This run uses the IHP SG13G2 PDK with a modified .lib file. The gates' delay, capacitance and power values were changed, so the results differ from those of the original IHP SG13G2. The other PDK files (.lef, .gds, wire RC) are unchanged.

==> src/rtl/id_stage_if.sv <==
// Handshake and result bundle between fetch, the decode stage, and writeback/control.
// The stage itself plugs in through the slave modport; its environment uses master.
interface id_stage_if #(
    parameter int DATA_W = 32,
    parameter int ADDR_W = 16
);
    logic              in_valid;
    logic [31:0]       in_instr;
    logic [ADDR_W-1:0] in_pc;
    logic              in_ready;

    logic              out_valid;
    logic              out_ready;
    logic [ADDR_W-1:0] out_pc;
    logic [1:0]        out_class;
    logic [2:0]        out_alu_oc;
    logic              out_special;
    logic              out_set_flags;
    logic [3:0]        out_cond;
    logic [2:0]        out_dest;
    logic [2:0]        out_src1;
    logic [2:0]        out_src2;
    logic              out_rd1_en;
    logic              out_rd2_en;
    logic              out_wr_en;
    logic [DATA_W-1:0] out_imm;
    logic              out_mem_rd;
    logic              out_mem_wr;
    logic              out_branch;
    logic              out_illegal;
    logic              out_halt;

    logic              halted;
    logic              wb_valid;
    logic [2:0]        wb_addr;
    logic              flush;

    modport master (
        output in_valid, in_instr, in_pc, out_ready, wb_valid, wb_addr, flush,
        input  in_ready, out_valid, out_pc, out_class, out_alu_oc, out_special,
               out_set_flags, out_cond, out_dest, out_src1, out_src2, out_rd1_en,
               out_rd2_en, out_wr_en, out_imm, out_mem_rd, out_mem_wr, out_branch,
               out_illegal, out_halt, halted
    );

    modport slave (
        input  in_valid, in_instr, in_pc, out_ready, wb_valid, wb_addr, flush,
        output in_ready, out_valid, out_pc, out_class, out_alu_oc, out_special,
               out_set_flags, out_cond, out_dest, out_src1, out_src2, out_rd1_en,
               out_rd2_en, out_wr_en, out_imm, out_mem_rd, out_mem_wr, out_branch,
               out_illegal, out_halt, halted
    );
endinterface

==> src/rtl/id_stage.sv <==
// Registered decode stage: decodes one instruction per handshake, stalls on RAW/WAW
// hazards via a pending-write scoreboard, and supports flush and a sticky HALT.
module id_stage #(
    parameter int DATA_W   = 32,
    parameter int ADDR_W   = 16,
    parameter int NUM_REGS = 8,
    parameter int PEND_W   = 2
) (
    input logic       clk,
    input logic       rst,
    id_stage_if.slave bus
);
    localparam int                MAX_REGS = 8;
    localparam logic [PEND_W-1:0] PEND_MAX = '1;

    // Class 00/01 opcodes in [29:25]; the ALU group is 1S_ooo with ooo = and/add/sub/or/xor.
    localparam logic [4:0] OP_MOV  = 5'b00000;
    localparam logic [4:0] OP_MOVT = 5'b00001;
    localparam logic [4:0] OP_NOT  = 5'b10110;

    typedef enum logic {RUN, HALTED} state_t;

    typedef struct packed {
        logic [1:0] cls;
        logic [2:0] alu_oc;
        logic       special;
        logic       set_flags;
        logic [3:0] cond;
        logic [2:0] dest;
        logic [2:0] src1;
        logic [2:0] src2;
        logic       rd1_en;
        logic       rd2_en;
        logic       wr_en;
        logic       mem_rd;
        logic       mem_wr;
        logic       branch;
        logic       illegal;
        logic       halt;
    } dec_t;

    function automatic logic reg_ok(input logic [2:0] r);
        return 32'(r) < 32'(NUM_REGS);
    endfunction

    logic [31:0]       instr;
    logic [1:0]        cls;
    logic [4:0]        op;
    logic [2:0]        f_d;
    logic [2:0]        f_1;
    logic [2:0]        f_2;
    logic              alu_op;
    logic              shift_op;
    logic              branch_enc;
    logic              sext;
    dec_t              dcd;
    logic [DATA_W-1:0] imm;

    logic              hazard;
    logic              advance;
    logic              in_ready;
    logic              accept;
    logic              halted;
    state_t            state;
    state_t            state_next;

    logic              out_valid;
    dec_t              q;
    logic [ADDR_W-1:0] q_pc;
    logic [DATA_W-1:0] q_imm;

    logic [PEND_W-1:0] pending [MAX_REGS];
    logic [MAX_REGS-1:0] sb_inc;
    logic [MAX_REGS-1:0] sb_dec;

    assign instr      = bus.in_instr;
    assign cls        = instr[31:30];
    assign op         = instr[29:25];
    assign f_d        = instr[24:22];
    assign f_1        = instr[21:19];
    assign f_2        = instr[18:16];
    assign alu_op     = op[4] && (op[2:0] <= 3'd4);
    assign shift_op   = (op >= 5'b00010) && (op <= 5'b00101);
    assign branch_enc = (cls == 2'b11) && !instr[28] && (instr[27:25] <= 3'b010);
    assign sext       = (cls == 2'b10) || branch_enc;
    assign imm        = sext ? {{(DATA_W-16){instr[15]}}, instr[15:0]}
                             : {{(DATA_W-16){1'b0}}, instr[15:0]};

    always_comb begin
        // NOTE: dcd is fully defaulted first, so no decode path can infer a latch.
        dcd        = '0;
        dcd.cls    = cls;
        dcd.alu_oc = instr[27:25];
        if (!cls[1]) begin
            dcd.special   = instr[29];
            dcd.set_flags = instr[29] & instr[28];
        end
        case (cls)
            2'b00: begin
                if (op == OP_MOV) begin
                    dcd.wr_en = 1'b1;
                    dcd.dest  = f_d;
                end else if (op == OP_MOVT) begin
                    dcd.rd1_en = 1'b1;
                    dcd.src1   = f_d;
                    dcd.wr_en  = 1'b1;
                    dcd.dest   = f_d;
                end else if (alu_op || shift_op) begin
                    dcd.rd1_en = 1'b1;
                    dcd.src1   = f_1;
                    dcd.wr_en  = 1'b1;
                    dcd.dest   = f_d;
                end else begin
                    dcd.illegal = 1'b1;
                end
            end
            2'b01: begin
                if (alu_op) begin
                    dcd.rd1_en = 1'b1;
                    dcd.src1   = f_1;
                    dcd.rd2_en = 1'b1;
                    dcd.src2   = f_2;
                    dcd.wr_en  = 1'b1;
                    dcd.dest   = f_d;
                end else if (op == OP_NOT) begin
                    dcd.rd1_en = 1'b1;
                    dcd.src1   = f_1;
                    dcd.wr_en  = 1'b1;
                    dcd.dest   = f_d;
                end else begin
                    dcd.illegal = 1'b1;
                end
            end
            2'b10: begin
                dcd.rd1_en = 1'b1;
                dcd.src1   = f_1;
                if (instr[25]) begin
                    dcd.wr_en  = 1'b1;
                    dcd.dest   = f_d;
                    dcd.mem_rd = 1'b1;
                end else begin
                    // Store data comes from the dest field through the second read port.
                    dcd.rd2_en = 1'b1;
                    dcd.src2   = f_d;
                    dcd.mem_wr = 1'b1;
                end
            end
            default: begin
                if (instr[28]) begin
                    dcd.halt = 1'b1;
                end else if (branch_enc) begin
                    dcd.branch = 1'b1;
                    if (instr[27:25] == 3'b001) dcd.cond = instr[24:21];
                    if (instr[27:25] == 3'b010) begin
                        dcd.rd1_en = 1'b1;
                        dcd.src1   = f_1;
                    end
                end else if (!instr[27]) begin
                    dcd.illegal = 1'b1;
                end
            end
        endcase

        if ((dcd.rd1_en && !reg_ok(dcd.src1)) || (dcd.rd2_en && !reg_ok(dcd.src2)) ||
            (dcd.wr_en && !reg_ok(dcd.dest)))
            dcd.illegal = 1'b1;

        if (dcd.illegal) begin
            dcd.cond   = '0;
            dcd.dest   = '0;
            dcd.src1   = '0;
            dcd.src2   = '0;
            dcd.rd1_en = 1'b0;
            dcd.rd2_en = 1'b0;
            dcd.wr_en  = 1'b0;
            dcd.mem_rd = 1'b0;
            dcd.mem_wr = 1'b0;
            dcd.branch = 1'b0;
            dcd.halt   = 1'b0;
        end
    end

    assign hazard = (dcd.rd1_en && (pending[dcd.src1] != '0)) ||
                    (dcd.rd2_en && (pending[dcd.src2] != '0)) ||
                    (dcd.wr_en && ((pending[dcd.dest] != '0) || (pending[dcd.dest] == PEND_MAX)));

    assign advance  = !out_valid || bus.out_ready;
    assign in_ready = advance && !hazard && !halted && !bus.flush;
    assign accept   = bus.in_valid && in_ready;

    always_ff @(posedge clk) begin
        // NOTE: state uses non-blocking assignment so every register samples pre-edge values.
        if (rst) state <= RUN;
        else     state <= state_next;
    end

    always_comb begin
        state_next = state;
        case (state)
            RUN:    if (accept && dcd.halt) state_next = HALTED;
            HALTED: state_next = HALTED;
        endcase
    end

    always_comb begin
        halted = (state == HALTED);
    end

    always_ff @(posedge clk) begin
        if (rst) begin
            out_valid <= 1'b0;
            q         <= '0;
            q_pc      <= '0;
            q_imm     <= '0;
        end else begin
            if (bus.flush)    out_valid <= 1'b0;
            else if (advance) out_valid <= accept;
            if (accept) begin
                q     <= dcd;
                q_pc  <= bus.in_pc;
                q_imm <= imm;
            end
        end
    end

    always_comb begin
        sb_inc = '0;
        sb_dec = '0;
        if (accept && dcd.wr_en) sb_inc[dcd.dest] = 1'b1;
        if (bus.wb_valid && reg_ok(bus.wb_addr)) sb_dec[bus.wb_addr] = 1'b1;
    end

    always_ff @(posedge clk) begin
        // NOTE: the scoreboard is reset entry by entry; a stale count would stall forever.
        if (rst) begin
            for (int i = 0; i < MAX_REGS; i++) pending[i] <= '0;
        end else begin
            for (int i = 0; i < MAX_REGS; i++) begin
                if (sb_inc[i] && !sb_dec[i])
                    pending[i] <= pending[i] + PEND_W'(1);
                else if (!sb_inc[i] && sb_dec[i] && (pending[i] != '0))
                    pending[i] <= pending[i] - PEND_W'(1);
            end
        end
    end

    assign bus.in_ready      = in_ready;
    assign bus.out_valid     = out_valid;
    assign bus.out_pc        = q_pc;
    assign bus.out_class     = q.cls;
    assign bus.out_alu_oc    = q.alu_oc;
    assign bus.out_special   = q.special;
    assign bus.out_set_flags = q.set_flags;
    assign bus.out_cond      = q.cond;
    assign bus.out_dest      = q.dest;
    assign bus.out_src1      = q.src1;
    assign bus.out_src2      = q.src2;
    assign bus.out_rd1_en    = q.rd1_en;
    assign bus.out_rd2_en    = q.rd2_en;
    assign bus.out_wr_en     = q.wr_en;
    assign bus.out_imm       = q_imm;
    assign bus.out_mem_rd    = q.mem_rd;
    assign bus.out_mem_wr    = q.mem_wr;
    assign bus.out_branch    = q.branch;
    assign bus.out_illegal   = q.illegal;
    assign bus.out_halt      = q.halt;
    assign bus.halted        = halted;
endmodule

==> src/flat_wrapper.sv <==
// flat-port wrapper written by rule: the top's interface ports become plain ports
module id_stage_flat 
#(
    parameter int DATA_W   = 32,
    parameter int ADDR_W   = 16,
    parameter int NUM_REGS = 8,
    parameter int PEND_W   = 2
)
  (clk, rst, bus_in_valid, bus_in_instr, bus_in_pc, bus_out_ready, bus_wb_valid, bus_wb_addr, bus_flush, bus_in_ready, bus_out_valid, bus_out_pc, bus_out_class, bus_out_alu_oc, bus_out_special, bus_out_set_flags, bus_out_cond, bus_out_dest, bus_out_src1, bus_out_src2, bus_out_rd1_en, bus_out_rd2_en, bus_out_wr_en, bus_out_imm, bus_out_mem_rd, bus_out_mem_wr, bus_out_branch, bus_out_illegal, bus_out_halt, bus_halted);
  id_stage_if #(.DATA_W(DATA_W), .ADDR_W(ADDR_W)) bus_i ();
  input logic clk;
  input logic rst;
  input wire logic [$bits(bus_i.in_valid)-1:0] bus_in_valid;
  input wire logic [$bits(bus_i.in_instr)-1:0] bus_in_instr;
  input wire logic [$bits(bus_i.in_pc)-1:0] bus_in_pc;
  input wire logic [$bits(bus_i.out_ready)-1:0] bus_out_ready;
  input wire logic [$bits(bus_i.wb_valid)-1:0] bus_wb_valid;
  input wire logic [$bits(bus_i.wb_addr)-1:0] bus_wb_addr;
  input wire logic [$bits(bus_i.flush)-1:0] bus_flush;
  output wire logic [$bits(bus_i.in_ready)-1:0] bus_in_ready;
  output wire logic [$bits(bus_i.out_valid)-1:0] bus_out_valid;
  output wire logic [$bits(bus_i.out_pc)-1:0] bus_out_pc;
  output wire logic [$bits(bus_i.out_class)-1:0] bus_out_class;
  output wire logic [$bits(bus_i.out_alu_oc)-1:0] bus_out_alu_oc;
  output wire logic [$bits(bus_i.out_special)-1:0] bus_out_special;
  output wire logic [$bits(bus_i.out_set_flags)-1:0] bus_out_set_flags;
  output wire logic [$bits(bus_i.out_cond)-1:0] bus_out_cond;
  output wire logic [$bits(bus_i.out_dest)-1:0] bus_out_dest;
  output wire logic [$bits(bus_i.out_src1)-1:0] bus_out_src1;
  output wire logic [$bits(bus_i.out_src2)-1:0] bus_out_src2;
  output wire logic [$bits(bus_i.out_rd1_en)-1:0] bus_out_rd1_en;
  output wire logic [$bits(bus_i.out_rd2_en)-1:0] bus_out_rd2_en;
  output wire logic [$bits(bus_i.out_wr_en)-1:0] bus_out_wr_en;
  output wire logic [$bits(bus_i.out_imm)-1:0] bus_out_imm;
  output wire logic [$bits(bus_i.out_mem_rd)-1:0] bus_out_mem_rd;
  output wire logic [$bits(bus_i.out_mem_wr)-1:0] bus_out_mem_wr;
  output wire logic [$bits(bus_i.out_branch)-1:0] bus_out_branch;
  output wire logic [$bits(bus_i.out_illegal)-1:0] bus_out_illegal;
  output wire logic [$bits(bus_i.out_halt)-1:0] bus_out_halt;
  output wire logic [$bits(bus_i.halted)-1:0] bus_halted;
  assign bus_i.in_valid = bus_in_valid;
  assign bus_i.in_instr = bus_in_instr;
  assign bus_i.in_pc = bus_in_pc;
  assign bus_i.out_ready = bus_out_ready;
  assign bus_i.wb_valid = bus_wb_valid;
  assign bus_i.wb_addr = bus_wb_addr;
  assign bus_i.flush = bus_flush;
  assign bus_in_ready = bus_i.in_ready;
  assign bus_out_valid = bus_i.out_valid;
  assign bus_out_pc = bus_i.out_pc;
  assign bus_out_class = bus_i.out_class;
  assign bus_out_alu_oc = bus_i.out_alu_oc;
  assign bus_out_special = bus_i.out_special;
  assign bus_out_set_flags = bus_i.out_set_flags;
  assign bus_out_cond = bus_i.out_cond;
  assign bus_out_dest = bus_i.out_dest;
  assign bus_out_src1 = bus_i.out_src1;
  assign bus_out_src2 = bus_i.out_src2;
  assign bus_out_rd1_en = bus_i.out_rd1_en;
  assign bus_out_rd2_en = bus_i.out_rd2_en;
  assign bus_out_wr_en = bus_i.out_wr_en;
  assign bus_out_imm = bus_i.out_imm;
  assign bus_out_mem_rd = bus_i.out_mem_rd;
  assign bus_out_mem_wr = bus_i.out_mem_wr;
  assign bus_out_branch = bus_i.out_branch;
  assign bus_out_illegal = bus_i.out_illegal;
  assign bus_out_halt = bus_i.out_halt;
  assign bus_halted = bus_i.halted;
  id_stage #(.DATA_W(DATA_W), .ADDR_W(ADDR_W), .NUM_REGS(NUM_REGS), .PEND_W(PEND_W)) u_core (.clk(clk), .rst(rst), .bus(bus_i));
endmodule
==> config.mk <==
export PLATFORM = ihp-sg13g2
export DESIGN_NAME = id_stage_flat
export DESIGN_NICKNAME = d
export VERILOG_FILES = /design/src/rtl/id_stage_if.sv /design/src/rtl/id_stage.sv /design/src/flat_wrapper.sv
export SDC_FILE = /design/constraint.sdc
export NUM_CORES = 1
export LEC_CHECK = 0
export ABC_CLOCK_PERIOD_IN_PS = 3900
export CORE_MARGIN = 35
export CORE_UTILIZATION = 63
export CTS_CLUSTER_DIAMETER = 120
export DETAILED_ROUTE_END_ITERATION = 10
export DONT_BUFFER_PORTS = 1
export HOLD_SLACK_MARGIN = 0.12
export LIB_FILES = /design/modified/sg13g2_stdcell_typ_1p20V_25C.lib
export PLACE_DENSITY = 0.88
export SYNTH_ARGS = -nofsm -noshare
export SYNTH_HDL_FRONTEND = slang
export SYNTH_SLANG_ARGS = --single-unit
export TNS_END_PERCENT = 50
==> constraint.sdc <==
create_clock -name clk -period 3.9 [get_ports clk]
set_input_delay 0.78 -clock clk [delete_from_list [all_inputs] [get_ports clk]]
set_output_delay 0.78 -clock clk [all_outputs]
set_load 0.01 [all_outputs]
==> ihp-sg13g2_excerpts/config.mk <==
# From ihp-sg13g2/config.mk (excerpt)
# A value set with ?= is a default, which the design's own settings replace.
export DONT_USE_CELLS += \
sg13g2_lgcp_1 \
sg13g2_sighold \
sg13g2_slgcp_1 \
sg13g2_dfrbp_2
export IO_PLACER_V ?= Metal2
export IO_PLACER_H ?= Metal3
export CORE_MARGIN ?= 17.5
export PLACE_DENSITY ?= 0.65
export MIN_ROUTING_LAYER    ?= Metal2
export MAX_ROUTING_LAYER    ?= Metal5
==> ihp-sg13g2_excerpts/tech.lef <==
# From ihp-sg13g2/lef/sg13g2_tech.lef (excerpt)
LAYER Metal2
  TYPE ROUTING ;
  DIRECTION VERTICAL ;
  PITCH 0.48 ;
  WIDTH 0.20 ;
END Metal2
LAYER Metal3
  TYPE ROUTING ;
  DIRECTION HORIZONTAL ;
  PITCH 0.42 ;
  WIDTH 0.20 ;
END Metal3
LAYER Metal4
  TYPE ROUTING ;
  DIRECTION VERTICAL ;
  PITCH 0.48 ;
  WIDTH 0.20 ;
END Metal4
LAYER Metal5
  TYPE ROUTING ;
  DIRECTION HORIZONTAL ;
  PITCH 0.42 ;
  WIDTH 0.20 ;
END Metal5
# From ihp-sg13g2/lef/sg13g2_stdcell.lef (excerpt)
SITE CoreSite
  CLASS CORE ;
  SIZE 0.48 BY 3.78 ;
END CoreSite
==> ihp-sg13g2_excerpts/setRC.tcl <==
# From ihp-sg13g2/setRC.tcl (excerpt)
# Resistance in kohm and capacitance in pF, per um of wire. Final timing uses extracted values instead.
set_layer_rc -layer Metal2 -resistance 2.53519E-03 -capacitance 1.69121E-04
set_layer_rc -layer Metal3 -resistance 1.54329E-03 -capacitance 1.82832E-04
set_layer_rc -layer Metal4 -resistance 6.31424E-04 -capacitance 1.66454E-04
set_layer_rc -layer Metal5 -resistance 6.84051E-04 -capacitance 8.57431E-05
set_wire_rc -signal -resistance 2.07259E-03 -capacitance 1.73072E-04
set_wire_rc -clock -resistance 2.48603E-03 -capacitance 1.44812E-04
==> ihp-sg13g2_excerpts/modified/cells.lib <==
/* modified .lib (not the original values) */
/* An excerpt, not the whole library; the values are the modified ones that the flow read. It holds,
   for a selection of cell families, the type with the most total area after synthesis of the first
   run. It also covers part of the worst setup path after layout of the first run. Some of that
   path's arcs have their delay table, with only the index points near the path's slews and loads.
   Of an arc's conditions, only those that set its delay on the path are kept. Further tables are
   examples, with their first few index points only. Other cells, attributes and tables are omitted.
   */
/* /design/modified/sg13g2_stdcell_typ_1p20V_25C.lib (modified) */
library (sg13g2_stdcell_typ_1p20V_25C) {
  delay_model : table_lookup;
  capacitive_load_unit (1,pf);
  leakage_power_unit : "1pW";
  time_unit : "1ns";
  voltage_unit : "1V";
  input_threshold_pct_fall : 50;
  input_threshold_pct_rise : 50;
  nom_voltage : 1.2;
  output_threshold_pct_fall : 50;
  output_threshold_pct_rise : 50;
  slew_lower_threshold_pct_fall : 20;
  slew_lower_threshold_pct_rise : 20;
  slew_upper_threshold_pct_fall : 80;
  slew_upper_threshold_pct_rise : 80;
  power_lut_template (POWER_7x7ds1) {
    variable_1 : input_transition_time;
    variable_2 : total_output_net_capacitance;
  }
  lu_table_template (TIMING_DELAY_7x7ds1) {
    variable_1 : input_net_transition;
    variable_2 : total_output_net_capacitance;
  }
  power_lut_template (passive_POWER_7x1ds1) {
    variable_1 : input_transition_time;
  }
  cell (sg13g2_a21oi_2) {
    area : 14.5152;
    pin (Y) {
      direction : "output";
      function : "!((A1*A2)+B1)";
      timing () {
        related_pin : "A2";
        timing_sense : negative_unate;
        timing_type : combinational;
        cell_fall (TIMING_DELAY_7x7ds1) {
          index_1 ("0.0186, 0.0966");
          index_2 ("0.001, 0.0468");
          values ( \
            "0.0390961, 0.132408", \
            "0.0659525, 0.1683" \
          );
        }
      }
    }
    pin (A1) {
      direction : "input";
      capacitance : 0.00778947;
      rise_capacitance : 0.00771587;
      fall_capacitance : 0.00786307;
    }
    pin (A2) {
      direction : "input";
      capacitance : 0.00814758;
      rise_capacitance : 0.00826962;
      fall_capacitance : 0.00802553;
    }
    pin (B1) {
      direction : "input";
      capacitance : 0.00755775;
      rise_capacitance : 0.00774741;
      fall_capacitance : 0.00736807;
    }
  }
  cell (sg13g2_a221oi_1) {
    area : 14.5152;
    cell_leakage_power : 101.028;
    pin (Y) {
      direction : "output";
      function : "!((A1*A2)+(B1*B2)+C1)";
      timing () {
        related_pin : "A2";
        timing_sense : negative_unate;
        timing_type : combinational;
        when : "(A1 * B1 * !B2 * !C1)";
        cell_rise (TIMING_DELAY_7x7ds1) {
          index_1 ("0.0966, 0.174");
          index_2 ("0.001, 0.0234");
          values ( \
            "0.142932, 0.335811", \
            "0.162672, 0.358293" \
          );
        }
      }
    }
    pin (A1) {
      direction : "input";
      capacitance : 0.00397518;
      rise_capacitance : 0.00394128;
      fall_capacitance : 0.00400908;
    }
    pin (A2) {
      direction : "input";
      capacitance : 0.00402331;
      rise_capacitance : 0.00408802;
      fall_capacitance : 0.00395861;
    }
    pin (B1) {
      direction : "input";
      capacitance : 0.00391887;
      rise_capacitance : 0.00390772;
      fall_capacitance : 0.00393002;
    }
    pin (B2) {
      direction : "input";
      capacitance : 0.00404759;
      rise_capacitance : 0.00413423;
      fall_capacitance : 0.00396096;
    }
    pin (C1) {
      direction : "input";
      capacitance : 0.00382691;
      rise_capacitance : 0.00393072;
      fall_capacitance : 0.0037231;
    }
  }
  cell (sg13g2_and2_1) {
    area : 9.072;
    cell_leakage_power : 144.491;
    pin (X) {
      direction : "output";
      function : "(A*B)";
      timing () {
        related_pin : "B";
        timing_sense : positive_unate;
        timing_type : combinational;
        cell_rise (TIMING_DELAY_7x7ds1) {
          index_1 ("0.3294, 0.6408");
          index_2 ("0.001, 0.0234");
          values ( \
            "0.271277, 0.401114", \
            "0.344964, 0.488495" \
          );
        }
      }
    }
    pin (A) {
      direction : "input";
      capacitance : 0.00254256;
      rise_capacitance : 0.00254437;
      fall_capacitance : 0.00254074;
    }
    pin (B) {
      direction : "input";
      capacitance : 0.00253612;
      rise_capacitance : 0.0025895;
      fall_capacitance : 0.00248274;
    }
  }
  cell (sg13g2_buf_1) {
    area : 7.2576;
    cell_leakage_power : 100.388;
    pin (X) {
      direction : "output";
      function : "A";
    }
    pin (A) {
      direction : "input";
      capacitance : 0.00301031;
      rise_capacitance : 0.00304933;
      fall_capacitance : 0.00297129;
    }
  }
  cell (sg13g2_buf_4) {
    area : 14.5152;
    pin (X) {
      direction : "output";
      function : "A";
      timing () {
        related_pin : "A";
        timing_sense : positive_unate;
        timing_type : combinational;
        cell_rise (TIMING_DELAY_7x7ds1) {
          index_1 ("0.0186, 0.0966");
          index_2 ("0.001, 0.0936");
          values ( \
            "0.119758, 0.247538", \
            "0.19023, 0.320008" \
          );
        }
      }
    }
    pin (A) {
      direction : "input";
      capacitance : 0.00492386;
      rise_capacitance : 0.00513274;
      fall_capacitance : 0.004715;
    }
  }
  cell (sg13g2_dfrbpq_1) {
    area : 48.9888;
    cell_leakage_power : 387.992;
    pin (Q) {
      direction : "output";
      function : "IQ";
      timing () {
        related_pin : "CLK";
        timing_sense : non_unate;
        timing_type : rising_edge;
        cell_rise (TIMING_DELAY_7x7ds1) {
          index_1 ("0.0186, 0.0966");
          index_2 ("0.001, 0.0234");
          values ( \
            "0.146933, 0.208263", \
            "0.18225, 0.24412" \
          );
        }
      }
    }
    pin (CLK) {
      direction : "input";
      capacitance : 0.00379446;
      rise_capacitance : 0.00406801;
      fall_capacitance : 0.00347532;
      internal_power () {
        rise_power (passive_POWER_7x1ds1) {
          index_1 ("0.0186, 0.0966, 0.174");
          values ( \
            "0.0169016, 0.0163106, 0.016351" \
          );
        }
      }
    }
    pin (D) {
      direction : "input";
      capacitance : 0.00194488;
      rise_capacitance : 0.00193106;
      fall_capacitance : 0.00195872;
    }
    pin (RESET_B) {
      direction : "input";
      capacitance : 0.00696872;
      rise_capacitance : 0.00698233;
      fall_capacitance : 0.00695738;
    }
    ff (IQ,IQN) {
      clear : "RESET_B'";
      clocked_on : "CLK";
      next_state : "D";
    }
  }
  cell (sg13g2_inv_1) {
    area : 5.4432;
    cell_leakage_power : 46.6224;
    pin (Y) {
      direction : "output";
      function : "!(A)";
      timing () {
        related_pin : "A";
        timing_sense : negative_unate;
        timing_type : combinational;
        cell_rise (TIMING_DELAY_7x7ds1) {
          index_1 ("0.0186, 0.0966");
          index_2 ("0.001, 0.0234");
          values ( \
            "0.0197421, 0.081501", \
            "0.0382401, 0.122284" \
          );
        }
      }
    }
    pin (A) {
      direction : "input";
      capacitance : 0.00344094;
      rise_capacitance : 0.00350304;
      fall_capacitance : 0.00337885;
    }
  }
  cell (sg13g2_mux2_1) {
    area : 18.144;
    cell_leakage_power : 302.997;
    pin (X) {
      direction : "output";
      function : "(!S*A0)+(S*A1)";
      timing () {
        related_pin : "A0";
        timing_sense : positive_unate;
        timing_type : combinational;
        cell_rise (TIMING_DELAY_7x7ds1) {
          index_1 ("0.0186, 0.0966, 0.174");
          index_2 ("0.001, 0.0234, 0.039");
          values ( \
            "0.074652, 0.141382, 0.183326", \
            "0.108209, 0.175254, 0.217289", \
            "0.131045, 0.198933, 0.241104" \
          );
        }
      }
      internal_power () {
        related_pin : "S";
        rise_power (POWER_7x7ds1) {
          index_1 ("0.0186, 0.0966, 0.174");
          index_2 ("0.001, 0.0234");
          values ( \
            "0.00825986, 0.00860621", \
            "0.00817674, 0.00850552", \
            "0.00814835, 0.0084127" \
          );
        }
      }
    }
    pin (A0) {
      direction : "input";
      capacitance : 0.00378155;
      rise_capacitance : 0.00383929;
      fall_capacitance : 0.00372379;
    }
    pin (A1) {
      direction : "input";
      capacitance : 0.00392307;
      rise_capacitance : 0.00398058;
      fall_capacitance : 0.00386556;
    }
    pin (S) {
      direction : "input";
      capacitance : 0.00686842;
      rise_capacitance : 0.00693136;
      fall_capacitance : 0.00680548;
    }
  }
  cell (sg13g2_nand3_1) {
    area : 9.072;
    pin (Y) {
      direction : "output";
      function : "!(A*B*C)";
      timing () {
        related_pin : "C";
        timing_sense : negative_unate;
        timing_type : combinational;
        cell_fall (TIMING_DELAY_7x7ds1) {
          index_1 ("0.0186, 0.0966");
          index_2 ("0.001, 0.0234");
          values ( \
            "0.0834406, 0.281069", \
            "0.121024, 0.326694" \
          );
        }
      }
    }
    pin (A) {
      direction : "input";
      capacitance : 0.00417567;
      rise_capacitance : 0.00422782;
      fall_capacitance : 0.00412351;
    }
    pin (B) {
      direction : "input";
      capacitance : 0.00436376;
      rise_capacitance : 0.00451662;
      fall_capacitance : 0.0042109;
    }
    pin (C) {
      direction : "input";
      capacitance : 0.0043198;
      rise_capacitance : 0.00449536;
      fall_capacitance : 0.00414423;
    }
  }
  cell (sg13g2_nand4_1) {
    area : 10.8864;
    cell_leakage_power : 76.0046;
    pin (Y) {
      direction : "output";
      function : "!(A*B*C*D)";
    }
    pin (A) {
      direction : "input";
      capacitance : 0.00416299;
      rise_capacitance : 0.00420858;
      fall_capacitance : 0.00411739;
    }
    pin (B) {
      direction : "input";
      capacitance : 0.00436499;
      rise_capacitance : 0.00450512;
      fall_capacitance : 0.00422485;
    }
    pin (C) {
      direction : "input";
      capacitance : 0.00439215;
      rise_capacitance : 0.00455071;
      fall_capacitance : 0.00423359;
    }
    pin (D) {
      direction : "input";
      capacitance : 0.00434904;
      rise_capacitance : 0.00452584;
      fall_capacitance : 0.00417226;
    }
  }
  cell (sg13g2_nor2b_1) {
    area : 9.072;
    cell_leakage_power : 156.31;
    pin (Y) {
      direction : "output";
      function : "!(A+!B_N)";
      internal_power () {
        related_pin : "B_N";
        rise_power (POWER_7x7ds1) {
          index_1 ("0.0186, 0.0966");
          index_2 ("0.001, 0.0234, 0.039");
          values ( \
            "0.0054573, 0.0056665, 0.00565156", \
            "0.00533269, 0.00560046, 0.00571764" \
          );
        }
      }
    }
    pin (A) {
      direction : "input";
      capacitance : 0.00298195;
      rise_capacitance : 0.00305733;
      fall_capacitance : 0.00290657;
    }
    pin (B_N) {
      direction : "input";
      capacitance : 0.00231125;
      rise_capacitance : 0.00234205;
      fall_capacitance : 0.00228045;
    }
  }
  cell (sg13g2_nor4_1) {
    area : 10.8864;
    pin (Y) {
      direction : "output";
      function : "!(A+B+C+D)";
      timing () {
        related_pin : "B";
        timing_sense : negative_unate;
        timing_type : combinational;
        cell_fall (TIMING_DELAY_7x7ds1) {
          index_1 ("0.174, 0.3294");
          index_2 ("0.001, 0.0234");
          values ( \
            "0.137605, 0.280099", \
            "0.182336, 0.374437" \
          );
        }
      }
    }
    pin (A) {
      direction : "input";
      capacitance : 0.00304648;
      rise_capacitance : 0.00301145;
      fall_capacitance : 0.00308151;
    }
    pin (B) {
      direction : "input";
      capacitance : 0.00306306;
      rise_capacitance : 0.00305375;
      fall_capacitance : 0.00307236;
    }
    pin (C) {
      direction : "input";
      capacitance : 0.00303178;
      rise_capacitance : 0.00304589;
      fall_capacitance : 0.00301765;
    }
    pin (D) {
      direction : "input";
      capacitance : 0.00288924;
      rise_capacitance : 0.00298295;
      fall_capacitance : 0.00279554;
    }
  }
  cell (sg13g2_nor4_2) {
    area : 21.7728;
    pin (Y) {
      direction : "output";
      function : "!(A+B+C+D)";
      timing () {
        related_pin : "A";
        timing_sense : negative_unate;
        timing_type : combinational;
        cell_rise (TIMING_DELAY_7x7ds1) {
          index_1 ("0.0966, 0.174");
          index_2 ("0.001, 0.0468, 0.078");
          values ( \
            "0.228222, 0.68824, 0.997261", \
            "0.256034, 0.720862, 1.03023" \
          );
        }
      }
    }
    pin (A) {
      direction : "input";
      capacitance : 0.00587406;
      rise_capacitance : 0.0058062;
      fall_capacitance : 0.00594191;
    }
    pin (B) {
      direction : "input";
      capacitance : 0.0058315;
      rise_capacitance : 0.00581381;
      fall_capacitance : 0.00584919;
    }
    pin (C) {
      direction : "input";
      capacitance : 0.0057855;
      rise_capacitance : 0.00581415;
      fall_capacitance : 0.00575685;
    }
    pin (D) {
      direction : "input";
      capacitance : 0.00564465;
      rise_capacitance : 0.00583305;
      fall_capacitance : 0.00545625;
    }
  }
  cell (sg13g2_o21ai_1) {
    area : 9.072;
    cell_leakage_power : 91.1808;
    pin (Y) {
      direction : "output";
      function : "!((A1+A2)*B1)";
      timing () {
        related_pin : "A1";
        timing_sense : negative_unate;
        timing_type : combinational;
        cell_rise (TIMING_DELAY_7x7ds1) {
          index_1 ("0.0186, 0.0966, 0.174");
          index_2 ("0.001, 0.0234, 0.039");
          values ( \
            "0.0728572, 0.243753, 0.360773", \
            "0.10393, 0.279075, 0.396402", \
            "0.124134, 0.309304, 0.427061" \
          );
        }
      }
    }
    pin (A1) {
      direction : "input";
      capacitance : 0.00411329;
      rise_capacitance : 0.0042263;
      fall_capacitance : 0.00400028;
    }
    pin (A2) {
      direction : "input";
      capacitance : 0.00407553;
      rise_capacitance : 0.0043036;
      fall_capacitance : 0.00384747;
    }
    pin (B1) {
      direction : "input";
      capacitance : 0.00391575;
      rise_capacitance : 0.00402554;
      fall_capacitance : 0.00380596;
    }
  }
  cell (sg13g2_or2_1) {
    area : 9.072;
    cell_leakage_power : 118.342;
    pin (X) {
      direction : "output";
      function : "(A+B)";
      timing () {
        related_pin : "A";
        timing_sense : positive_unate;
        timing_type : combinational;
        cell_rise (TIMING_DELAY_7x7ds1) {
          index_1 ("0.0186, 0.0966, 0.174");
          index_2 ("0.001, 0.0234");
          values ( \
            "0.060876, 0.132128", \
            "0.101013, 0.17283", \
            "0.126897, 0.199653" \
          );
        }
      }
    }
    pin (A) {
      direction : "input";
      capacitance : 0.00271563;
      rise_capacitance : 0.00270523;
      fall_capacitance : 0.00272601;
    }
    pin (B) {
      direction : "input";
      capacitance : 0.00252683;
      rise_capacitance : 0.00258386;
      fall_capacitance : 0.0024698;
    }
  }
  cell (sg13g2_tiehi) {
    area : 7.2576;
    cell_leakage_power : 44.7109;
    pin (L_HI) {
      direction : "output";
      function : "1";
    }
  }
}
Results with the modified .lib:
* The excerpt's cells in the synthesized netlist of the first run
Cells by type:
- dfrbpq_1 | number 79, area of all instances 3870.1 um2
- mux2_1 | number 63, area of all instances 1143.1 um2
- nor2b_1 | number 107, area of all instances 970.7 um2
- buf_1 | number 34, area of all instances 246.8 um2
- a221oi_1 | number 12, area of all instances 174.2 um2
- o21ai_1 | number 19, area of all instances 172.4 um2
- and2_1 | number 17, area of all instances 154.2 um2
- nand4_1 | number 12, area of all instances 130.6 um2
- nand3_1 | number 13, area of all instances 117.9 um2
- inv_1 | number 21, area of all instances 114.3 um2
- or2_1 | number 8, area of all instances 72.6 um2
- buf_4 | number 3, area of all instances 43.5 um2
- nor4_2 | number 2, area of all instances 43.5 um2
- nor4_1 | number 2, area of all instances 21.8 um2
- a21oi_2 | number 1, area of all instances 14.5 um2
- tiehi | number 1, area of all instances 7.3 um2
- other types (20) | number 167, area of all instances 1845.2 um2
- all cells | number 561, area of all instances 9142.7 um2

* Cell delays on the worst setup path of the routed design of the first run
Extracted parasitics: loads include the wires, and delays are computed at the effective capacitance, not at the whole load.
Start of the path: path kind input-to-output, arrival at the input port 0.7800 ns
Arc by arc:
- nand3_1 | pins C -> Y, transitions rise -> fall, input wire delay 0.0018 ns, input transition 0.0037 ns, fanout 1, load capacitance 0.0081 pF, cell delay 0.1384 ns, arrival at the output 0.9202 ns
- nand4_1 | pins A -> Y, transitions fall -> rise, input wire delay 0.0001 ns, input transition 0.1258 ns, fanout 1, load capacitance 0.0056 pF, cell delay 0.1108 ns, arrival at the output 1.0311 ns
- buf_4 | pins A -> X, transitions rise -> rise, input wire delay 0.0000 ns, input transition 0.0844 ns, fanout 5, load capacitance 0.0281 pF, cell delay 0.2170 ns, arrival at the output 1.2482 ns
- a21oi_2 | pins A2 -> Y, transitions rise -> fall, input wire delay 0.0003 ns, input transition 0.0767 ns, fanout 8, load capacitance 0.0440 pF, cell delay 0.1527 ns, arrival at the output 1.4012 ns
- a221oi_1 | pins A2 -> Y, transitions fall -> rise, input wire delay 0.0001 ns, input transition 0.1671 ns, fanout 3, load capacitance 0.0190 pF, cell delay 0.3177 ns, arrival at the output 1.7190 ns
- nor4_1 | pins B -> Y, transitions rise -> fall, input wire delay 0.0002 ns, input transition 0.2828 ns, fanout 2, load capacitance 0.0127 pF, cell delay 0.2612 ns, arrival at the output 1.9804 ns
- nor4_2 | pins A -> Y, transitions fall -> rise, input wire delay 0.0001 ns, input transition 0.1736 ns, fanout 5, load capacitance 0.0286 pF, cell delay 0.5354 ns, arrival at the output 2.5159 ns
- and2_1 | pins B -> X, transitions rise -> rise, input wire delay 0.0006 ns, input transition 0.5041 ns, fanout 1, load capacitance 0.0204 pF, cell delay 0.4315 ns, arrival at the output 2.9480 ns
At the end point: arrival 2.9486 ns, data required time 3.1200 ns, setup slack 0.1714 ns

Results with the modified .lib:
==> results of run 1 <==
-- layout by cell type, fill, tap and decap left out, types with 2 or more instances in the layout --
cell	n
nor2b_1	107
dfrbpq_1	79
tiehi	79
mux2_1	63
nor2_1	48
nor3_1	24
inv_1	21
a21oi_1	19
o21ai_1	19
and2_1	17
buf_8	17
nand2_1	16
nand3_1	13
buf_1	13
nand4_1	12
a221oi_1	12
nand2b_1	9
or2_1	8
a21o_1	7
and4_1	5
and3_1	4
buf_2	4
nor2_2	3
or3_1	3
nand3b_1	3
buf_4	3
nor4_2	2
a22oi_1	2
nor4_1	2
mux4_1	2
-- layout make-up --
type / instances / area, µm²
inverters: 21 / 114
multi-input cells: 405 / 4430
flip-flops and latches: 79 / 3870
fillers: 667 / 4500
clock buffers: 18 / 401
tie cells: 79 / 573
repair buffers: 19 / 174
-- critical path: cells and delay by family --
| kind | cells | cell delay, ps |
|---|---|---|
| AOI/OAI and AO/OA | 2 | 470 |
| and+or+nand+nor | 5 | 1480 |
| buffers and inverters | 1 | 220 |
-- synth_stat cells, types with 12 or more instances --
cell	count	area share, %
nor2b_1	107	11
dfrbpq_1	79	42
mux2_1	63	13
nor2_1	48	3.8
buf_1	34	2.7
nor3_1	24	2.4
inv_1	21	1.3
a21oi_1	19	1.9
o21ai_1	19	1.9
and2_1	17	1.7
nand2_1	16	1.3
nand3_1	13	1.3
a221oi_1	12	1.9
nand4_1	12	1.4
-- logic make-up after synthesis --
| logic type | Yosys count | synth area share [%] |
|---|---|---|
| simple gates | 280 | 28.1 |
| flops | 79 | 42.3 |
| mux | 65 | 13.3 |
| other cells | 1 | 0.0794 |
| compound gates | 60 | 7.04 |
| buf+inv | 76 | 9.15 |
-- worst max-delay path by stage --
stage                             end  slack (ps)  depth (start not counted)
4_1_cts                  bus_in_ready         170                          7
3_5_place_dp    u_core.bus.out_imm[4]          40                         10
5_1_grt                  bus_in_ready          40                          7
6_report                 bus_in_ready         170                          8
2_1_floorplan  u_core.bus.out_dest[2]         450                         12
3_3_place_gp     u_core.bus.out_pc[5]         160                         10
-- sequential cells by signal, indices dropped and copies added, names as in the netlist, 2 cells and up --
| signal | count |
|---|---|
| u_core.bus.out_src2 | 3 |
| u_core.bus.out_imm | 17 |
| u_core.bus.out_dest | 3 |
| u_core.bus.out_cond | 4 |
| u_core.bus.out_alu_oc | 3 |
| u_core.bus.out_src1 | 3 |
| u_core.pending | 16 |
| u_core.bus.out_class | 2 |
| u_core.bus.out_pc | 16 |
-- power groups by stage --
stage | sequential [mW] | clock [mW] | combinational (mW)
finish | 1.74 | 0.585 | 0.175
global route | 1.74 | 0.628 | 0.188
CTS | 1.74 | 0.596 | 0.172
detailed placement | 1.78 | 0 | 0.171
global placement | 1.78 | 0 | 0.167
floorplan | 1.77 | 0 | 0.191
-- per-stage QoR --
| step | util [%] | instances | hold slack [ps] | cell area [µm²] |
|---|---|---|---|---|
| final | 68.0 | 621 | 158 | 9560 |
| after global routing | 68.0 | 621 | 150 | 9560 |
| after CTS | 67.9 | 620 | 179 | 9550 |
| after detailed placement | 65.0 | 602 | 312 | 9150 |
| after global placement | 65.0 | 602 | 299 | 9150 |
| after floorplan | - | 639 | 285 | 9710 |
-- per-layer routing --
metal | global-route usage, % | part of all wire [%]
Metal5 | 0 | 0
Metal2 | 17.9 | 53
Metal3 | 10.9 | 44
Metal4 | 0.0478 | 3.1
-- timing repair --
action | CTS | global route
endpoints found under the setup margin | 0 | 1
setup buffers | 0 | 1
hold buffers | 0 | 0
==> run metrics, run 1 <==
Final Hold Vio Count 0; Yosys reg bits 79; core area 14,100 µm²; LEAKAGE 274 nW; Metal2 wire length 10.3 mm; Worst EP arrival 2950 ps; share of power burned in registers 69.6%; TritonCTS clock tree done; CTS root buffer buf_4; r2r startpoint u_core.pending[7][0]; Synth Warn # 1; share of layout cells above drive strength 1 5.31%; Max FO, Critical Path 8; hold path startpoint rst; post-route setup slack 171 ps; final setup violation count 0; post-synthesis sequential area ratio 42.3%; Gate power share 7.0%; FP Rows 31; grt ovf 0; switching share of power 14.5%; worst hold stages 1; Max Clock Skew 9.87 ps; first-pass detailed-route iteration total 4; DIE AREA 36,300 µm²; DP Worst Slack 40.1 ps; Die X 190 µm; post-DR wirelength/cell 31.4 µm; failing checks fanout limit; vias in the first global route 3,864; Sink Count 79; Placer Congestion 0.543; dpl hpwl 15.8 mm; Max-slew headroom 76.3%; Post-CTS Resized 0; initial antenna violation count 0; worst-margin pin slew 593 ps; # diodes 0; Max Fclk 0.268 GHz; Clk network pwr share 23.4%; DR WL Metal4 601 µm; Required @ worst endpoint 3120 ps; Pins Over Slew Limit 0; CTS Buffer Depth 2; io pins 136; MaxCap Viol Count 0; H-Tree Level Count 4; sequence of cells on the critical path nand3_1, nand4_1, buf_4, a21oi_2, a221oi_1, nor4_1, nor4_2, and2_1; Reg2Reg Setup Slack 680 ps; wire length after detailed routing 19.5 mm; power per cell area 261 nW/µm²; crit path capture type primary output; Int Pwr 2.14 mW; drt drc 0; DRT antenna net count 0; clock latency on the worst-skew pair 700 ps; max incr delay on CP 540 ps; vias 3,845; total CTS buffers 17; Cells after Synth 561; IO Port Bufs 0; Area Overhead vs Synth 4.58%; total power draw 2.50 mW; Top FF cell, synth dfrbpq_1; hold endpoint u_core.pending[5][0]; max-fanout violation count 1; FF-to-FF End u_core.bus.out_imm[4]; critical path type input pin to primary output; Initial Util 65.0%; average cell area after synthesis 16.3 µm²; drt via density 6.19; Cell variety after synth 36; unrepaired setup endpoints after global routing no; outcome complete, but fails checks; min-delay worst type input pin to flip-flop; fin crit period 3730 ps; overall global routing resource usage 7.02%; startpoint class of the critical path input pin; worst vdd ir 2.96 mV; Final period util 95.6%; Sw Pwr 363 µW; CTS clock-pin slew for the worst setup and hold paths 70 ps; CP Launch Point bus_in_instr[28]; first-pass GRT wire length 28.6 mm; largest net degree at the start of global routing 135; die height 190 µm; Mapped Area 9140 µm²; Tap Cells 0; CP max-delay cell nor4_2; Post-layout nets 679; WL Metal3 8.54 mm; R2R cell count 10; final setup TNS 0 ps; 1st-iter DRT viols 258
Note: power is estimated with default switching activity, not from simulation.
==> run 2, diff against run 1 <==
--- a/config.mk
+++ b/config.mk
@@ -5,15 +5,16 @@
 export SDC_FILE = /design/constraint.sdc
 export NUM_CORES = 1
 export LEC_CHECK = 0
-export ABC_CLOCK_PERIOD_IN_PS = 3900
+export ABC_CLOCK_PERIOD_IN_PS = 3450
 export CORE_MARGIN = 35
-export CORE_UTILIZATION = 63
+export CORE_UTILIZATION = 40
 export CTS_CLUSTER_DIAMETER = 120
 export DETAILED_ROUTE_END_ITERATION = 10
 export DONT_BUFFER_PORTS = 1
 export HOLD_SLACK_MARGIN = 0.12
 export LIB_FILES = /design/modified/sg13g2_stdcell_typ_1p20V_25C.lib
-export PLACE_DENSITY = 0.88
+export PLACE_DENSITY = 0.61
+export SKIP_CTS_REPAIR_TIMING = 1
 export SYNTH_ARGS = -nofsm -noshare
 export SYNTH_HDL_FRONTEND = slang
 export SYNTH_SLANG_ARGS = --single-unit
==> constraint.sdc (replaced) <==
create_clock -name clk -period 3.45 [get_ports clk]
set_input_delay 0.69 -clock clk [delete_from_list [all_inputs] [get_ports clk]]
set_output_delay 0.69 -clock clk [all_outputs]
set_load 0.01 [all_outputs]
Results with the modified .lib:
==> run metrics, run 2 (synthesized netlist as in run 1, its figures left out) <==
outcome complete, but fails checks; failing checks fanout limit, setup timing; DP Worst Slack -109 ps (-149 ps); H-Tree Level Count 4 (unchanged); Die X 221 µm (+16%); CP delay by family, top simple AND/OR/NAND/NOR gates; Max-slew headroom 76.6% (+0.32 points); number of flip-flops under the largest register name 17 (unchanged); Non-Filler Instances 634 (+2.1%); wire length after detailed routing 21.1 mm (+8.0%); unrepaired setup endpoints after global routing yes; die height 221 µm (+16%); startpoint class of the critical path input pin; DRT antenna net count 0 (unchanged); CTS root buffer buf_8; Post-layout nets 692 (+1.9%); drt drc 0 (unchanged); Metal2 Track Usage GR 14.3% (-3.6 points); # diodes 0 (unchanged); DR WL Metal4 471 µm (-22%); FP Rows 39 (+26%); Max Clock Skew 20.0 ps (+10.1 ps); total CTS buffers 17 (unchanged); Area Overhead vs Synth 10.7%; total power draw 3.30 mW (+32%); core area 22,200 µm² (+58%); Crit path buffers/inverters 1 (unchanged); clock latency on the worst-skew pair 640 ps (-60 ps); fin crit period 3530 ps; final setup violation count 1 (+1); Worst EP arrival 2840 ps (-110 ps); drt via density 6.20 (about the same); TritonCTS clock tree done; 1st-iter DRT viols 207 (-20%); overall global routing resource usage 5.67% (-1.4 points); vias in the first global route 4,032 (+4.3%); MaxCap Viol Count 0 (unchanged); initial antenna violation count 0 (unchanged); grt ovf 0 (unchanged); first-pass detailed-route iteration total 4 (unchanged); Cells after DPL 611 (+1.5%); share of layout cells above drive strength 1 6.62% (+1.3 points); CTS clock-pin slew for the worst setup and hold paths 60 ps (about the same); DIE AREA 48,900 µm² (+35%); r2r startpoint u_core.pending[6][0]; Sink Count 79 (unchanged); Tap Cells 0 (unchanged); power per cell area 326 nW/µm² (+25%); critical path type input pin to primary output; post-DR wirelength/cell 33.2 µm (+5.8%); CP Launch Point bus_in_instr[26]; busiest grt layer Metal2; LEAKAGE 643 nW (+130%); Initial Util 41.1% (-24 points); Placer Congestion 0.547 (+0.63%); CTS Buffer Depth 2 (unchanged); Final Hold Vio Count 0 (unchanged); Pins Over Slew Limit 0 (unchanged); Fin Hold WS 144 ps (-13.5 ps); Max FO, Critical Path 13 (+5); max incr delay on CP 460 ps (-80 ps); crit path capture type primary output; sequence of cells on the critical path o21ai_1, and3_1, o21ai_1, nand4_1, nand4_1, nor4_2, buf_1, and2_2; commonest non-fill, non-tap cell in the layout nor2b_1; io pins 136 (unchanged); GR Util Metal3 8.86% (-2.0 points); Final period util 102%; WL Metal3 9.25 mm (+8.4%); worst-margin pin slew 586 ps (-7.92 ps); hold path startpoint rst; largest net degree at the start of global routing 135 (unchanged); CP max-delay cell nor4_2; Metal2 wire length 11.3 mm (+9.5%); dpl hpwl 16.8 mm (+6.6%); most frequent cells in the layout nor2b_1 (107), dfrbpq_1 (79), tiehi (79), mux2_1 (63), nor2_1 (44); grt Metal4 use 0.125% (+0.077 points); IO Port Bufs 0 (unchanged); max-fanout violation count 1 (unchanged); min-delay worst type input pin to flip-flop; Required @ worst endpoint 2760 ps (-360 ps); post-route setup slack -77.6 ps (-249 ps); vias 3,929 (+2.2%); first-pass GRT wire length 30.1 mm (+5.3%); Max Fclk 0.283 GHz; worst vdd ir 4.44 mV (+50%)
run 2: cell type report:
cell class / instances / area [µm²]
Multi-Input combinational cell: 405 / 4450
Timing Repair Buffer: 32 / 363
Clock buffer: 18 / 758
Tie cell: 79 / 573
Fill cell: 1328 / 12100
Sequential cell: 79 / 3870
Inverter: 21 / 114
run 2: final timing paths:
path | to | slack, ps | cells past startpoint
max | bus_in_ready | -80 | 8
max reg2reg | u_core.bus.out_pc[8] | 600 | 10
min reg2reg | u_core.pending[6][1] | 330 | 2
min | u_core.pending[5][0] | 140 | 1
run 2: worst reg2reg max path: stages, from the launching register on:
cell and delay (ps):
dfrbpq_1 210, nor2_2 230, a21oi_1 140, mux4_1 210
o21ai_1 50, nand4_1 270, nor4_2 470, and3_1 460
buf_4 290, buf_1 220, mux2_1 180
run 2: routing by layer:
| layer | share of wire (%) | vias to the layer above |
|---|---|---|
| Metal5 | 0 | - |
| Metal4 | 2.2 | 0 |
| Metal3 | 44 | 75 |
| Metal2 | 54 | 1835 |
| Metal1 | - | 2019 |
run 2: through the flow:
step / instance area [µm²] / utilization, % / setup TNS [ps]
CTS: 10100 / 45.3 / -195
finish: 10100 / 45.6 / -77.6
detailed placement: 9310 / 41.9 / -1200
global route: 10100 / 45.6 / -220
global placement: 9310 / 41.9 / -802
floorplan: 9710 / - / 0
run 2: where the power goes:
part	internal [mW]	switching (mW)	total (mW)
sequential	1.95	0.0257	1.97
combinational	0.112	0.102	0.214
clock	0.737	0.376	1.11
total	2.80	0.504	3.30
==> run 3, diff against run 2 <==
--- a/config.mk
+++ b/config.mk
@@ -14,6 +14,7 @@
 export HOLD_SLACK_MARGIN = 0.12
 export LIB_FILES = /design/modified/sg13g2_stdcell_typ_1p20V_25C.lib
 export PLACE_DENSITY = 0.61
+export REMOVE_ABC_BUFFERS = 1
 export SKIP_CTS_REPAIR_TIMING = 1
 export SYNTH_ARGS = -nofsm -noshare
 export SYNTH_HDL_FRONTEND = slang
Results with the modified .lib:
==> run metrics, run 3 (synthesized netlist as in run 1, its figures left out) <==
outcome complete, but fails checks; failing checks fanout limit; commonest non-fill, non-tap cell in the layout nor2b_1; grt ovf 0 (unchanged); R2R cell count 9 (-1); grt Metal4 use 0% (-0.12 points); DRT antenna net count 0 (unchanged); Required @ worst endpoint 2760 ps (about the same); MaxCap Viol Count 0 (unchanged); busiest grt layer Metal2; IO Port Bufs 0 (unchanged); min-delay worst type input pin to flip-flop; drt drc 0 (unchanged); hold endpoint u_core.pending[5][0]; max-fanout violation count 1 (unchanged); fin crit period 3290 ps (-238 ps); DIE AREA 48,900 µm² (unchanged); LEAKAGE 647 nW (+0.63%); power per cell area 326 nW/µm² (about the same); Max-slew headroom 76.6% (about the same); post-DR wirelength/cell 32.0 µm (-3.7%); Reg2Reg Setup Slack 640 ps (+40 ps); share of layout cells above drive strength 1 6.87% (+0.24 points); worst-margin pin slew 587 ps (+1.71 ps); overall global routing resource usage 5.28% (-0.39 points); drt via density 5.99 (-3.4%); Sink Count 79 (unchanged); Post-layout nets 684 (-1.2%); worst hold stages 1 (unchanged); Non-Filler Instances 626 (-1.3%); vias in the first global route 3,860 (-4.3%); largest net degree at the start of global routing 135 (unchanged); TritonCTS clock tree done; final setup violation count 0 (-1); post-route setup slack 160 ps (+238 ps); FF-to-FF End u_core.bus.out_wr_en; Metal2 Track Usage GR 12.9% (-1.4 points); CTS Buffer Depth 2 (unchanged); hold path startpoint rst; number of flip-flops under the largest register name 17 (unchanged); clock latency on the worst-skew pair 610 ps (-30 ps); Placer Congestion 0.556 (+1.8%); most frequent cells in the layout nor2b_1 (107), dfrbpq_1 (79), tiehi (79), mux2_1 (63), nor2_1 (44); Max FO, Critical Path 14 (+1); CTS clock-pin slew for the worst setup and hold paths 60 ps (about the same); Pins Over Slew Limit 0 (unchanged); dpl hpwl 16.1 mm (-4.4%); Fill cells 1,319 (-0.68%); DP Worst Slack -117 ps (-7.79 ps); # diodes 0 (unchanged); CTS root buffer buf_8; unrepaired setup endpoints after global routing no; Final period util 95.4% (-6.9 points); FP Rows 39 (unchanged); Initial Util 41.1% (unchanged); crit path capture type primary output; r2r startpoint u_core.pending[2][0]; wire length after detailed routing 20.0 mm (-4.9%); critical path type input pin to primary output; Final Hold Vio Count 0 (unchanged); die height 221 µm (unchanged); Post-DP Area 9280 µm² (-0.31%); 1st-iter DRT viols 179 (-14%); GR Util Metal3 8.65% (-0.21 points); worst vdd ir 3.22 mV (-28%); Worst EP arrival 2600 ps (-240 ps); Max Clock Skew 5.64 ps (-14.3 ps); io pins 136 (unchanged); Max Fclk 0.304 GHz (+7.2%); Tap Cells 0 (unchanged); first-pass GRT wire length 28.9 mm (-3.9%); total CTS buffers 17 (unchanged); vias 3,749 (-4.6%); first-pass detailed-route iteration total 4 (unchanged); initial antenna violation count 0 (unchanged); startpoint class of the critical path input pin; fin area 10,100 µm² (-0.57%); Cells after DPL 607 (-0.65%); final core occ 45.3% (-0.26 points); Die X 221 µm (unchanged); core area 22,200 µm² (unchanged); H-Tree Level Count 4 (unchanged); Area Overhead vs Synth 10.1%
[run 3: worst max-delay path, cell delays in order]
cell and delay [ps]:
nor4_2 290, and4_1 440, nor3_2 140, nor4_1 470
nor4_2 260, and2_2 310
[run 3: area by class of cell]
cell class                      instances  area [µm²]  share of cell area [%]
Tie cell                               79         573                    5.70
Multi-Input combinational cell        405        4450                    44.2
Clock buffer                           18         758                    7.53
Inverter                               21         114                    1.14
Sequential cell                        79        3870                    38.4
Timing Repair Buffer                   24         305                    3.03
[run 3: power breakdown]
| part | switching [mW] | internal [mW] |
|---|---|---|
| combinational | 0.0977 | 0.111 |
| clock | 0.368 | 0.732 |
| sequential | 0.0256 | 1.95 |
| total | 0.491 | 2.79 |
[run 3: worst max path at each step]
stage | start | end | slack (ps) | cells past startpoint
detailed placement | bus_in_instr[25] | u_core.bus.out_wr_en | -120 | 9
global placement | bus_in_instr[25] | u_core.bus.out_wr_en | -70 | 9
finish | bus_in_instr[27] | bus_in_ready | 160 | 6
global route | bus_in_instr[25] | bus_in_ready | 6 | 7
CTS | bus_in_instr[25] | bus_in_ready | 20 | 7
floorplan | bus_in_instr[28] | u_core.bus.out_alu_oc[0] | -1350 | 8
[run 3: layer usage]
metal,wire length (µm),part of all wire [%]
Metal5,0,0
Metal3,9090,45
Metal2,10700,53
Metal4,257,1.3
[run 3: stage by stage]
| step | power (mW) | TNS, ps | hold slack, ps |
|---|---|---|---|
| after floorplan | 2.18 | -71370 | 283 |
| after global placement | 2.22 | -443 | 296 |
| after detailed placement | 2.22 | -2710 | 300 |
| after CTS | 3.30 | 0 | 161 |
| after global routing | 3.35 | 0 | 165 |
| final | 3.28 | 0 | 171 |
